File: config.mk
export PLATFORM = ihp-sg13g2
export DESIGN_NAME = vram_write_arbiter
export DESIGN_NICKNAME = d
export VERILOG_FILES = /design/src/rtl/vram_write_arbiter.sv
export SDC_FILE = /design/constraint.sdc
export NUM_CORES = 1
export LEC_CHECK = 0
export BUFFER_PORTS_ARGS = -buffer_cell sg13g2_buf_2
export CAP_MARGIN = 5
export CORE_MARGIN = 20
export CORE_UTILIZATION = 48
export CTS_BUF_LIST = sg13g2_buf_8
export CTS_CLUSTER_SIZE = 7
export DETAILED_ROUTE_END_ITERATION = 8
export PLACE_DENSITY = 0.87
export SLEW_MARGIN = 20
export SYNTH_ARGS = -nofsm -noshare
export SYNTH_HDL_FRONTEND = slang
export SYNTH_SLANG_ARGS = --single-unit
export TNS_END_PERCENT = 1
File: constraint.sdc
create_clock -name clk -period 1.4 [get_ports clk]
set_clock_uncertainty 0.1 [all_clocks]
set_input_delay 0.21 -clock clk [delete_from_list [all_inputs] [get_ports clk]]
set_output_delay 0.21 -clock clk [all_outputs]
set_load 0.01 [all_outputs]
File: src/rtl/vram_write_arbiter.sv
// Framebuffer VRAM write-port owner: round-robin arbitration between two
// pixel-write requesters plus a built-in clear-screen sweep.
module vram_write_arbiter #(
    parameter int COLS       = 100,
    parameter int ROWS       = 75,
    parameter int CELL_SHIFT = 3,
    parameter bit BLANK_ONLY = 1'b0
) (
    input  logic        clk,
    input  logic        reset,
    input  logic        disp_en,
    input  logic        clear_req,
    input  logic [11:0] clear_color,
    output logic        clear_busy,
    output logic        clear_done,
    input  logic        req0,
    input  logic        req1,
    input  logic [6:0]  x0,
    input  logic [6:0]  x1,
    input  logic [6:0]  y0,
    input  logic [6:0]  y1,
    input  logic [11:0] color0,
    input  logic [11:0] color1,
    output logic        gnt0,
    output logic        gnt1,
    output logic        oob_err,
    output logic [11:0] h_coord_w,
    output logic [10:0] v_coord_w,
    output logic [3:0]  data_r,
    output logic [3:0]  data_g,
    output logic [3:0]  data_b,
    output logic        w_en
);

    localparam logic [6:0] LAST_X = 7'(COLS - 1);
    localparam logic [6:0] LAST_Y = 7'(ROWS - 1);

    typedef enum logic [0:0] {
        IDLE  = 1'b0,
        CLEAR = 1'b1
    } state_t;

    state_t      state;
    logic [6:0]  sweepX;
    logic [6:0]  sweepY;
    logic [11:0] clrColor;
    logic        favour1;

    logic        stall;
    logic        elig0;
    logic        elig1;
    logic        anyElig;
    logic        pick1;
    logic [6:0]  selX;
    logic [6:0]  selY;
    logic [11:0] selColor;
    logic        selOob;

    // Requester selection; a requester granted last edge is masked so it cannot write twice.
    always_comb begin
        stall   = BLANK_ONLY & disp_en;
        elig0   = req0 & ~gnt0;
        elig1   = req1 & ~gnt1;
        anyElig = elig0 | elig1;
        pick1   = elig1 & (~elig0 | favour1);
        if (pick1) begin
            selX     = x1;
            selY     = y1;
            selColor = color1;
        end else begin
            selX     = x0;
            selY     = y0;
            selColor = color0;
        end
        selOob = (selX > LAST_X) || (selY > LAST_Y);
    end

    // Control FSM with all write-port outputs registered.
    always_ff @(posedge clk or negedge reset) begin
        if (!reset) begin
            state      <= IDLE;
            sweepX     <= 7'd0;
            sweepY     <= 7'd0;
            clrColor   <= 12'd0;
            favour1    <= 1'b0;
            clear_busy <= 1'b0;
            clear_done <= 1'b0;
            gnt0       <= 1'b0;
            gnt1       <= 1'b0;
            oob_err    <= 1'b0;
            h_coord_w  <= 12'd0;
            v_coord_w  <= 11'd0;
            data_r     <= 4'd0;
            data_g     <= 4'd0;
            data_b     <= 4'd0;
            w_en       <= 1'b0;
        end else begin
            gnt0       <= 1'b0;
            gnt1       <= 1'b0;
            oob_err    <= 1'b0;
            w_en       <= 1'b0;
            clear_done <= 1'b0;
            case (state)
                IDLE: begin
                    if (clear_req) begin
                        state      <= CLEAR;
                        sweepX     <= 7'd0;
                        sweepY     <= 7'd0;
                        clrColor   <= clear_color;
                        clear_busy <= 1'b1;
                    end else if (!stall && anyElig) begin
                        gnt0 <= ~pick1;
                        gnt1 <= pick1;
                        if (elig0 && elig1) begin
                            favour1 <= ~pick1;
                        end
                        // Out-of-range requests are consumed but leave the port untouched.
                        if (selOob) begin
                            oob_err <= 1'b1;
                        end else begin
                            w_en      <= 1'b1;
                            h_coord_w <= {5'd0, selX} << CELL_SHIFT;
                            v_coord_w <= {4'd0, selY} << CELL_SHIFT;
                            data_r    <= selColor[11:8];
                            data_g    <= selColor[7:4];
                            data_b    <= selColor[3:0];
                        end
                    end
                end
                CLEAR: begin
                    if (!stall) begin
                        w_en      <= 1'b1;
                        h_coord_w <= {5'd0, sweepX} << CELL_SHIFT;
                        v_coord_w <= {4'd0, sweepY} << CELL_SHIFT;
                        data_r    <= clrColor[11:8];
                        data_g    <= clrColor[7:4];
                        data_b    <= clrColor[3:0];
                        if (sweepX == LAST_X) begin
                            sweepX <= 7'd0;
                            if (sweepY == LAST_Y) begin
                                state      <= IDLE;
                                clear_busy <= 1'b0;
                                clear_done <= 1'b1;
                            end else begin
                                sweepY <= sweepY + 7'd1;
                            end
                        end else begin
                            sweepX <= sweepX + 7'd1;
                        end
                    end
                end
                default: begin
                    state      <= IDLE;
                    clear_busy <= 1'b0;
                end
            endcase
        end
    end

endmodule

==> impl_metrics.py, run 1 <==
metrics = {
    "global_routing": {
        "vias_in_the_first_global_route": 3055,
        "groute.usage.overall_pct": 9.04,
        "grt_antenna_before_repair": 0,
        "grt_start_max_net_pins": 17,
        "grt_pass1_wl_um": 21800,
        "grt_overflow_total": 0,
    },
    "yosys": {
        "synth.top_cells.by_area": "dfrbpq_1, nor2_1, a221oi_1",
        "synth-seq-cells": 60,
        "synth_sequential_area_ratio_pct": 51.2,
        "synth.distinct_cells": 32,
        "post_synth_inst_count": 344,
        "syn-mean-instance-area_um2": 16.7,
        "netlist_area_um2": 5740,
        "yosys_warnings": 1,
        "synth_top_cell_area_share_pct": 51.2,
        "synthDominantAreaCellType": "dfrbpq_1",
    },
    "power": {
        "powerDensity_nw_per_um2": 693,
        "vdd_drop_max_mv": 7.34,
        "power_leakage_nw": 310,
    },
    "critical_path": {
        "crit_path_top_delay_cell": "dfrbpq_2",
        "worstPathCellList": "nand2b_1 -> o21ai_1 -> mux2_2 -> nand4_1 -> buf_2 -> buf_4 -> a221oi_1",
        "path_class": "reg2reg",
        "critical-path-top-delay-family": "compound AO/OA/AOI/OAI gates",
        "crit_fanout": 5,
        "critPathRequiredTime_ns": 1.37,
        "regToRegSetupSlack_ns": -0.03,
        "critical_path.n_buffers_inverters": 2,
        "cp.arrival_ns": 1.40,
        "critical_path_max_stage_delay_ns": 0.18,
        "critPathCaptureType": "register",
        "critical_path.startpoint_type": "register",
    },
    "floorplan": {
        "initial_core_util_pct": 49.8,
        "die_w_um": 149,
        "std_cell_rows": 28,
        "num_tap_cells": 0,
        "floorplan.die_area_um2": 22300,
        "fp.coreArea_um2": 11500,
        "die-height_um": 149,
        "ios": 111,
    },
    "placement": {
        "routabilityCongestion": 0.530,
        "portBuffers": 100,
        "dp_hpwl_um": 11700,
        "detailedPlace.worstSlack_ns": -0.115,
    },
    "timing": {
        "total_negative_setup_slacks_ns": -0.162,
        "fanout_violations": 1,
        "setup_violations": 8,
        "slew_violations": 0,
        "timing.slew.headroom_pct": 91.1,
        "min_period_over_period_pct": 102,
        "max_slew.worst_pin.slew_ns": 0.224,
        "fmaxAchievable_mhz": 699,
        "setup_repair_after_global_routing_missed_its_margin": "yes",
        "fin_crit_ns": 1.43,
        "layout_setup_ws_ns": -0.0305,
        "hold_violations": 0,
    },
    "detailed_routing": {
        "route.detailed.drc": 0,
        "ant_nets": 0,
        "routedWlPerCell_um": 29.2,
        "first_pass_iters": 4,
        "vias": 3062,
        "drt_iter0_markers": 224,
        "detail_route.wirelength_um": 14700,
        "detail_route.vias_per_cell": 6.10,
    },
    "clock_tree": {
        "h-tree-depth": 4,
        "root_buffer": "buf_8",
        "cts_num_sinks": 60,
        "cts_bufs_inserted": 17,
        "insertion_delay_ns": 0.23,
        "cts_tree": "built",
        "ctsLongestPathBuffers": 2,
        "path_clk_slew_ns": 0.03,
    },
    "min_path": {
        "min_path_type": "in2reg",
    },
    "cells_and_area": {
        "antenna-diode-count": 0,
        "final_layout_size_suffix_gt1_share_pct": 28.7,
        "areaGrowthSynthToFinish_pct": 29.1,
        "post-route-util_pct": 64.3,
        "fillers": 574,
        "nets": 570,
    },
    "job": {
        "maxCapViolations": 0,
    },
    "outcome": {
        "violations": "max-fanout violations, negative setup slack",
        "outcome": "finished, violations left",
    },
}
[layer usage]
layer / GRT usage (%) / vias up / wire (um)
Metal1: - / 1552 / -
Metal2: 23.5 / 1400 / 7690
Metal3: 13.4 / 110 / 6390
Metal4: 0.525 / 0 / 595
Metal5: 0 / - / 0
[final timing paths]
check                       startpoint            to  cells after the start
max in group asynchronous        reset     data_r[0]                      3
min in group asynchronous        reset     data_b[0]                      1
max reg2reg                       gnt0  v_coord_w[6]                      7
max                               gnt0  v_coord_w[6]                      7
min                          clear_req     sweepY[0]                      2
min reg2reg                clrColor[9]     data_r[1]                      2
[sequential cells by signal, summed over array words and instances (netlist names), 4 cells and up]
name and count:
sweepY 7, data_r 4, data_b 4, data_g 4, sweepX 7, clrColor 12
v_coord_w 7, h_coord_w 7
[placed cells by master, fill, tap and decap left out, types with 3 or more instances in the layout]
cell	count
buf_2	111
buf_8	19
dfrbpq_1	59
buf_1	37
nor3_1	3
nor2b_1	5
or3_1	3
nand2_1	9
a221oi_1	25
nand4_1	5
tielo	9
and2_1	27
mux2_1	16
nand3_1	14
xnor2_1	3
xor2_1	6
inv_1	14
nor2_1	66
buf_4	9
and3_1	3
a21oi_1	29
o21ai_1	13
[per-stage QoR]
step	power [mW]	instance area, um2	hold WS, ns	instances
after global placement	3.71	6900	0.182	473
after detailed placement	3.77	6900	0.196	473
after floorplan	3.36	5800	0.172	352
after global routing	5.33	7410	0.0744	502
after CTS	5.16	7400	0.0747	501
final	5.14	7410	0.0792	502
[synthesized netlist by cell type, drive strengths merged]
library cell / number
tielo: 1
nor3: 3
o21ai: 13
and4: 2
a21o: 2
xor2: 6
dfrbpq: 60
nor4: 2
and3: 3
buf: 30
nor2: 67
and2: 27
inv: 10
nand2: 9
a21oi: 29
nand3: 14
or2: 2
xnor2: 3
mux2: 17
a22oi: 2
nor2b: 6
nand4: 5
nand2b: 2
nand3b: 1
a221oi: 25
or3: 3
[logic make-up after synthesis]
kind of cell              Yosys count  share of synthesized area (%)
and+or+nand+nor                   146                           21.6
AOI/OAI and AO/OA                  71                           13.8
DFF                                60                           51.2
buffers and inverters              40                           5.59
muxes                              17                           5.40
xor gates and xnor gates            9                           2.27
other                               1                          0.126
[timing repair]
item,in CTS,in global routing
pin swaps,3,4
setup endpoints to repair,21,24
setup buffers,7,1
gates resized for setup,8,1
hold buffers,0,0
[layout make-up]
cell class	instances	area (um2)	area share, %
Clock buffer	17	401	5.41
Sequential cell	60	2940	39.7
Multi-Input combinational cell	243	2480	33.4
Timing Repair Buffer	159	1450	19.6
Clock inverter	4	21.8	0.294
Inverter	10	54.4	0.734
Tie cell	9	65.3	0.881
[worst reg2reg max path: cells and delay by family (launching register included)]
| kind | cells | stage delay, ns |
|---|---|---|
| compound gates | 2 | 0.31 |
| simple gates | 2 | 0.26 |
| buf+inv | 2 | 0.25 |
| flops | 1 | 0.18 |
| mux | 1 | 0.18 |
[power by group]
part | total (mW) | switching (mW) | internal (mW)
Sequential | 2.98 | 0.200 | 2.78
Combinational | 0.788 | 0.395 | 0.393
Clock | 1.37 | 0.481 | 0.888
Total | 5.14 | 1.08 | 4.06
Note: power is estimated with default switching activity, not from simulation.
==> inputs of run 2 (changes only) <==
Settings changed: CELL_PAD_IN_SITES_DETAIL_PLACEMENT from default to 1, CELL_PAD_IN_SITES_GLOBAL_PLACEMENT from default to 2, CORE_MARGIN 20 to default, CORE_UTILIZATION 48 to 30, PLACE_DENSITY 0.87 to 0.86.
==> impl_metrics.py, run 2 (synthesized netlist as in run 1, its figures left out) <==
metrics = {
    "critical_path": {
        "crit_path_top_delay_cell": "mux2_2",
        "critical_path_max_stage_delay_ns": 0.20,
        "cp.arrival_ns": 1.39,
        "path_class": "reg2reg",
        "critical_path.startpoint_type": "register",
        "worstPathCellList": "nand2b_1 -> o21ai_1 -> buf_2 -> mux2_2 -> buf_1 -> and4_2 -> buf_2 -> a221oi_1",
        "critPathRequiredTime_ns": 1.37,
        "crit_path_frequent_cell": "buf_2",
        "critPathCaptureType": "register",
        "crit_fanout": 5,
    },
    "global_routing": {
        "vias_in_the_first_global_route": 3269,
        "grt_pass1_wl_um": 23300,
        "grt_start_max_net_pins": 17,
        "grt_antenna_before_repair": 0,
        "groute.usage.overall_pct": 6.94,
        "grt_overflow_total": 0,
    },
    "detailed_routing": {
        "vias": 2983,
        "detail_route.wirelength_um": 15200,
        "detail_route.vias_per_cell": 5.98,
        "routed-wl-metal4_um": 225,
        "routedWlPerCell_um": 30.5,
        "ant_nets": 0,
        "first_pass_iters": 4,
        "route.detailed.drc": 0,
        "drt_iter0_markers": 197,
        "routed-wl-metal3_um": 6860,
        "drt-metal2-wl_um": 8150,
        "routed.top_layer": "Metal4",
    },
    "cells_and_area": {
        "nets": 567,
        "post-route-util_pct": 39.4,
        "max_flop_register": "clrColor",
        "final_layout_size_suffix_gt1_share_pct": 29.3,
        "most-common-layout-cells": "buf_2, nor2_1, dfrbpq_1, buf_1, a21oi_1",
        "areaGrowthSynthToFinish_pct": 28.5,
        "layout_commonest_cell": "buf_2",
        "antenna-diode-count": 0,
        "layoutNonFillerInstCount": 499,
        "largest_reg_flops": 12,
    },
    "floorplan": {
        "die_w_um": 173,
        "fp.coreArea_um2": 18700,
        "num_tap_cells": 0,
        "initial_core_util_pct": 30.6,
        "std_cell_rows": 36,
        "die-height_um": 173,
        "ios": 111,
        "floorplan.die_area_um2": 30100,
    },
    "placement": {
        "routabilityCongestion": 0.562,
        "portBuffers": 100,
        "dpl.cell_count": 473,
        "dp_hpwl_um": 12500,
    },
    "timing": {
        "holdWs_ns": 0.0757,
        "fmaxAchievable_mhz": 708,
        "layout_setup_ws_ns": -0.0126,
        "setup_repair_after_global_routing_missed_its_margin": "yes",
        "timing.slew.headroom_pct": 91.1,
        "hold_violations": 0,
        "min_period_over_period_pct": 101,
        "fin_crit_ns": 1.41,
        "setup_violations": 2,
        "total_negative_setup_slacks_ns": -0.0132,
        "max_slew.worst_pin.slew_ns": 0.224,
        "slew_violations": 0,
        "fanout_violations": 1,
    },
    "clock_tree": {
        "root_buffer": "buf_8",
        "path_clk_slew_ns": 0.03,
        "insertion_delay_ns": 0.22,
        "h-tree-depth": 4,
        "cts_bufs_inserted": 17,
        "cts_num_sinks": 60,
        "cts_tree": "built",
        "ctsLongestPathBuffers": 2,
    },
    "power": {
        "powerDensity_nw_per_um2": 698,
        "vdd_drop_max_mv": 9.60,
        "p_total_mw": 5.15,
        "power_leakage_nw": 705,
    },
    "outcome": {
        "violations": "max-fanout violations, negative setup slack",
        "outcome": "finished, violations left",
    },
    "job": {
        "maxCapViolations": 0,
    },
    "min_path": {
        "min_path_type": "in2async",
    },
}
[run 2: cell count changes in the layout (fill, tap and decap cells not counted), sizes merged]
cell	change
buf	-3
[run 2: final cells by class]
cell class / count / area (um2)
Multi-Input combinational cell: 243 / 2480
Tie cell: 9 / 65.3
Fill cell: 1353 / 11400
Clock inverter: 4 / 21.8
Inverter: 10 / 54.4
Clock buffer: 17 / 401
Timing Repair Buffer: 156 / 1420
Sequential cell: 60 / 2940
[run 2: final timing paths]
| kind | from | to | slack (ns) | depth (start not counted) |
|---|---|---|---|---|
| worst max-delay path | gnt0 | h_coord_w[4] | -0.01 | 8 |
| worst min-delay path | reset | w_en | 0.08 | 1 |
| worst max register to register | gnt0 | h_coord_w[4] | -0.01 | 8 |
| worst min register to register | clrColor[7] | data_g[3] | 0.20 | 2 |
| max in group asynchronous | reset | data_g[3] | 0.65 | 3 |
| min in group clk | clear_color[8] | clrColor[8] | 0.08 | 2 |
[run 2: stage by stage]
stage | area, um2 | setup slack, ns
2_1_floorplan | 5800 | 0.0837
3_3_place_gp | 6880 | -0.0587
3_5_place_dp | 6880 | -0.212
4_1_cts | 7350 | -0.0157
5_1_grt | 7380 | -0.130
6_report | 7380 | -0.0126
[run 2: metal layers]
layer	GRT usage, %	up-vias
Metal4	0	0
Metal3	11.2	36
Metal1	-	1547
Metal2	17.3	1400
Metal5	0	-
[run 2: worst max-delay path: cells and delay by family (launching register included)]
family                 cells  cell delay, ns
flip-flops                 1            0.18
multiplexers               1            0.20
AO/OA/AOI/OAI              2            0.25
AND/OR/NAND/NOR            2            0.22
buffers and inverters      3            0.31
[run 2: where the power goes]
group          internal, mW  switching [mW]
logic                 0.390           0.394
registers              2.78           0.203
clock network         0.889           0.492
[run 2: what timing repair did]
action                                  CTS  global route
endpoints found under the setup margin   26            28
pin swaps                                 4             8
hold buffers                              0             0
setup buffers                             3             2
cloned                                    0             0
endpoints found under the hold margin     0             0
resized for setup                         5             4
==> inputs of run 3 (changes only) <==
Settings changed: CELL_PAD_IN_SITES_DETAIL_PLACEMENT 1 to 0, CELL_PAD_IN_SITES_GLOBAL_PLACEMENT 2 to 1, CORE_MARGIN from default to 20, CORE_UTILIZATION 30 to 37, PLACE_DENSITY 0.86 to 0.79.
==> impl_metrics.py, run 3 (synthesized netlist as in run 1, its figures left out) <==
metrics = {
    "floorplan": {
        "initial_core_util_pct": 38.2,
        "die-height_um": 165,
        "std_cell_rows": 32,
        "num_tap_cells": 0,
        "fp.coreArea_um2": 15000,
        "floorplan.die_area_um2": 27100,
        "die_w_um": 165,
        "ios": 111,
    },
    "critical_path": {
        "crit_path_frequent_cell": "buf_2",
        "crit_path_top_delay_cell": "mux2_2",
        "critical_path.n_buffers_inverters": 3,
        "crit_fanout": 6,
        "critical_path_max_stage_delay_ns": 0.19,
        "worstPathCellList": "nand2b_1 -> o21ai_1 -> buf_2 -> mux2_2 -> buf_1 -> and4_2 -> buf_2 -> a221oi_1",
        "path_class": "reg2reg",
        "critPathCaptureType": "register",
        "critical-path-top-delay-family": "buffers and inverters",
        "critical_path.startpoint_type": "register",
        "critPathRequiredTime_ns": 1.38,
        "cp.arrival_ns": 1.38,
    },
    "outcome": {
        "outcome": "finished, violations left",
        "violations": "max-fanout violations, negative setup slack",
    },
    "timing": {
        "layout_setup_ws_ns": -0.00574,
        "setup_repair_after_global_routing_missed_its_margin": "yes",
        "setup_violations": 1,
        "hold_violations": 0,
        "timing.slew.headroom_pct": 90.9,
        "max_slew.worst_pin.slew_ns": 0.229,
        "total_negative_setup_slacks_ns": -0.00574,
        "slew_violations": 0,
        "min_period_over_period_pct": 100,
        "fin_crit_ns": 1.41,
        "fmaxAchievable_mhz": 711,
        "fanout_violations": 1,
    },
    "detailed_routing": {
        "detail_route.vias_per_cell": 5.71,
        "detail_route.wirelength_um": 13800,
        "routedWlPerCell_um": 27.3,
        "ant_nets": 0,
        "route.detailed.drc": 0,
        "drt_iter0_markers": 160,
        "vias": 2894,
        "first_pass_iters": 4,
    },
    "placement": {
        "dpl.cell_count": 476,
        "place_area_um2": 6900,
        "portBuffers": 100,
        "routabilityCongestion": 0.534,
        "dp_hpwl_um": 11500,
        "detailedPlace.worstSlack_ns": -0.151,
    },
    "cells_and_area": {
        "finalInstanceArea_um2": 7420,
        "areaGrowthSynthToFinish_pct": 29.3,
        "largest_reg_flops": 12,
        "layoutNonFillerInstCount": 507,
        "layout_commonest_cell": "buf_2",
        "max_flop_register": "clrColor",
        "fillers": 896,
        "nets": 575,
        "most-common-layout-cells": "buf_2, nor2_1, dfrbpq_1, buf_1, a21oi_1",
        "antenna-diode-count": 0,
        "final_layout_size_suffix_gt1_share_pct": 27.6,
    },
    "clock_tree": {
        "path_clk_slew_ns": 0.03,
        "cts_tree": "built",
        "cts_bufs_inserted": 17,
        "cts_num_sinks": 60,
        "ctsLongestPathBuffers": 2,
        "h-tree-depth": 4,
        "insertion_delay_ns": 0.22,
        "root_buffer": "buf_8",
    },
    "power": {
        "p_total_mw": 5.13,
        "vdd_drop_max_mv": 15.1,
        "powerDensity_nw_per_um2": 691,
        "power_leakage_nw": 518,
    },
    "job": {
        "maxCapViolations": 0,
    },
    "global_routing": {
        "grt_pass1_wl_um": 20800,
        "grt_start_max_net_pins": 17,
        "vias_in_the_first_global_route": 3071,
        "groute.usage.overall_pct": 7.05,
        "grt_overflow_total": 0,
        "grt_antenna_before_repair": 0,
    },
    "min_path": {
        "min_path_type": "in2reg",
    },
}
[run 3: cell count changes in the layout (fill, tap and decap cells not counted)]
cell,change
buf_2,-6
buf_1,+14
[run 3: metal layers]
| metal | wire length, um | global-route usage, % |
|---|---|---|
| Metal5 | 7 | 0 |
| Metal4 | 437 | 0.221 |
| Metal3 | 6400 | 11.4 |
| Metal2 | 6980 | 17.3 |
[run 3: final cells by class]
cell class,count,area (um2),share of cell area [%]
sequential,60,2940,39.6
multi-input combinational,243,2480,33.4
timing repair buffer,164,1460,19.7
clock buffer,17,401,5.40
tie,9,65.3,0.880
inverter,10,54.4,0.733
clock inverter,4,21.8,0.293
[run 3: power by group]
part / total (mW) / switching (mW) / internal (mW)
Clock: 1.38 / 0.488 / 0.889
Combinational: 0.782 / 0.384 / 0.398
Sequential: 2.97 / 0.186 / 2.78
Total: 5.13 / 1.06 / 4.07
[run 3: stage by stage]
stage	util (%)	hold slack, ns
2_1_floorplan	-	0.172
3_3_place_gp	45.9	0.185
3_5_place_dp	45.9	0.194
4_1_cts	49.0	0.0619
5_1_grt	49.4	0.0635
6_report	49.4	0.0763
[run 3: worst paths after layout]
check,startpoint,end,slack [ns],cells past startpoint
worst max register to register,gnt0,data_r[2],-0.006,8
max in group asynchronous,reset,h_coord_w[8],0.60,3
worst max-delay path,gnt0,data_r[2],-0.006,8
worst min register to register,clrColor[0],data_b[0],0.20,2
worst min-delay path,clear_color[2],clrColor[2],0.08,2
min in group asynchronous,reset,clrColor[2],0.13,1
[run 3: repair_timing]
| item | in CTS | in global routing |
|---|---|---|
| setup endpoints to repair | 26 | 26 |
| pin swaps | 4 | 5 |
| resized for setup | 1 | 8 |
| hold buffers | 0 | 0 |
| setup buffers | 6 | 4 |
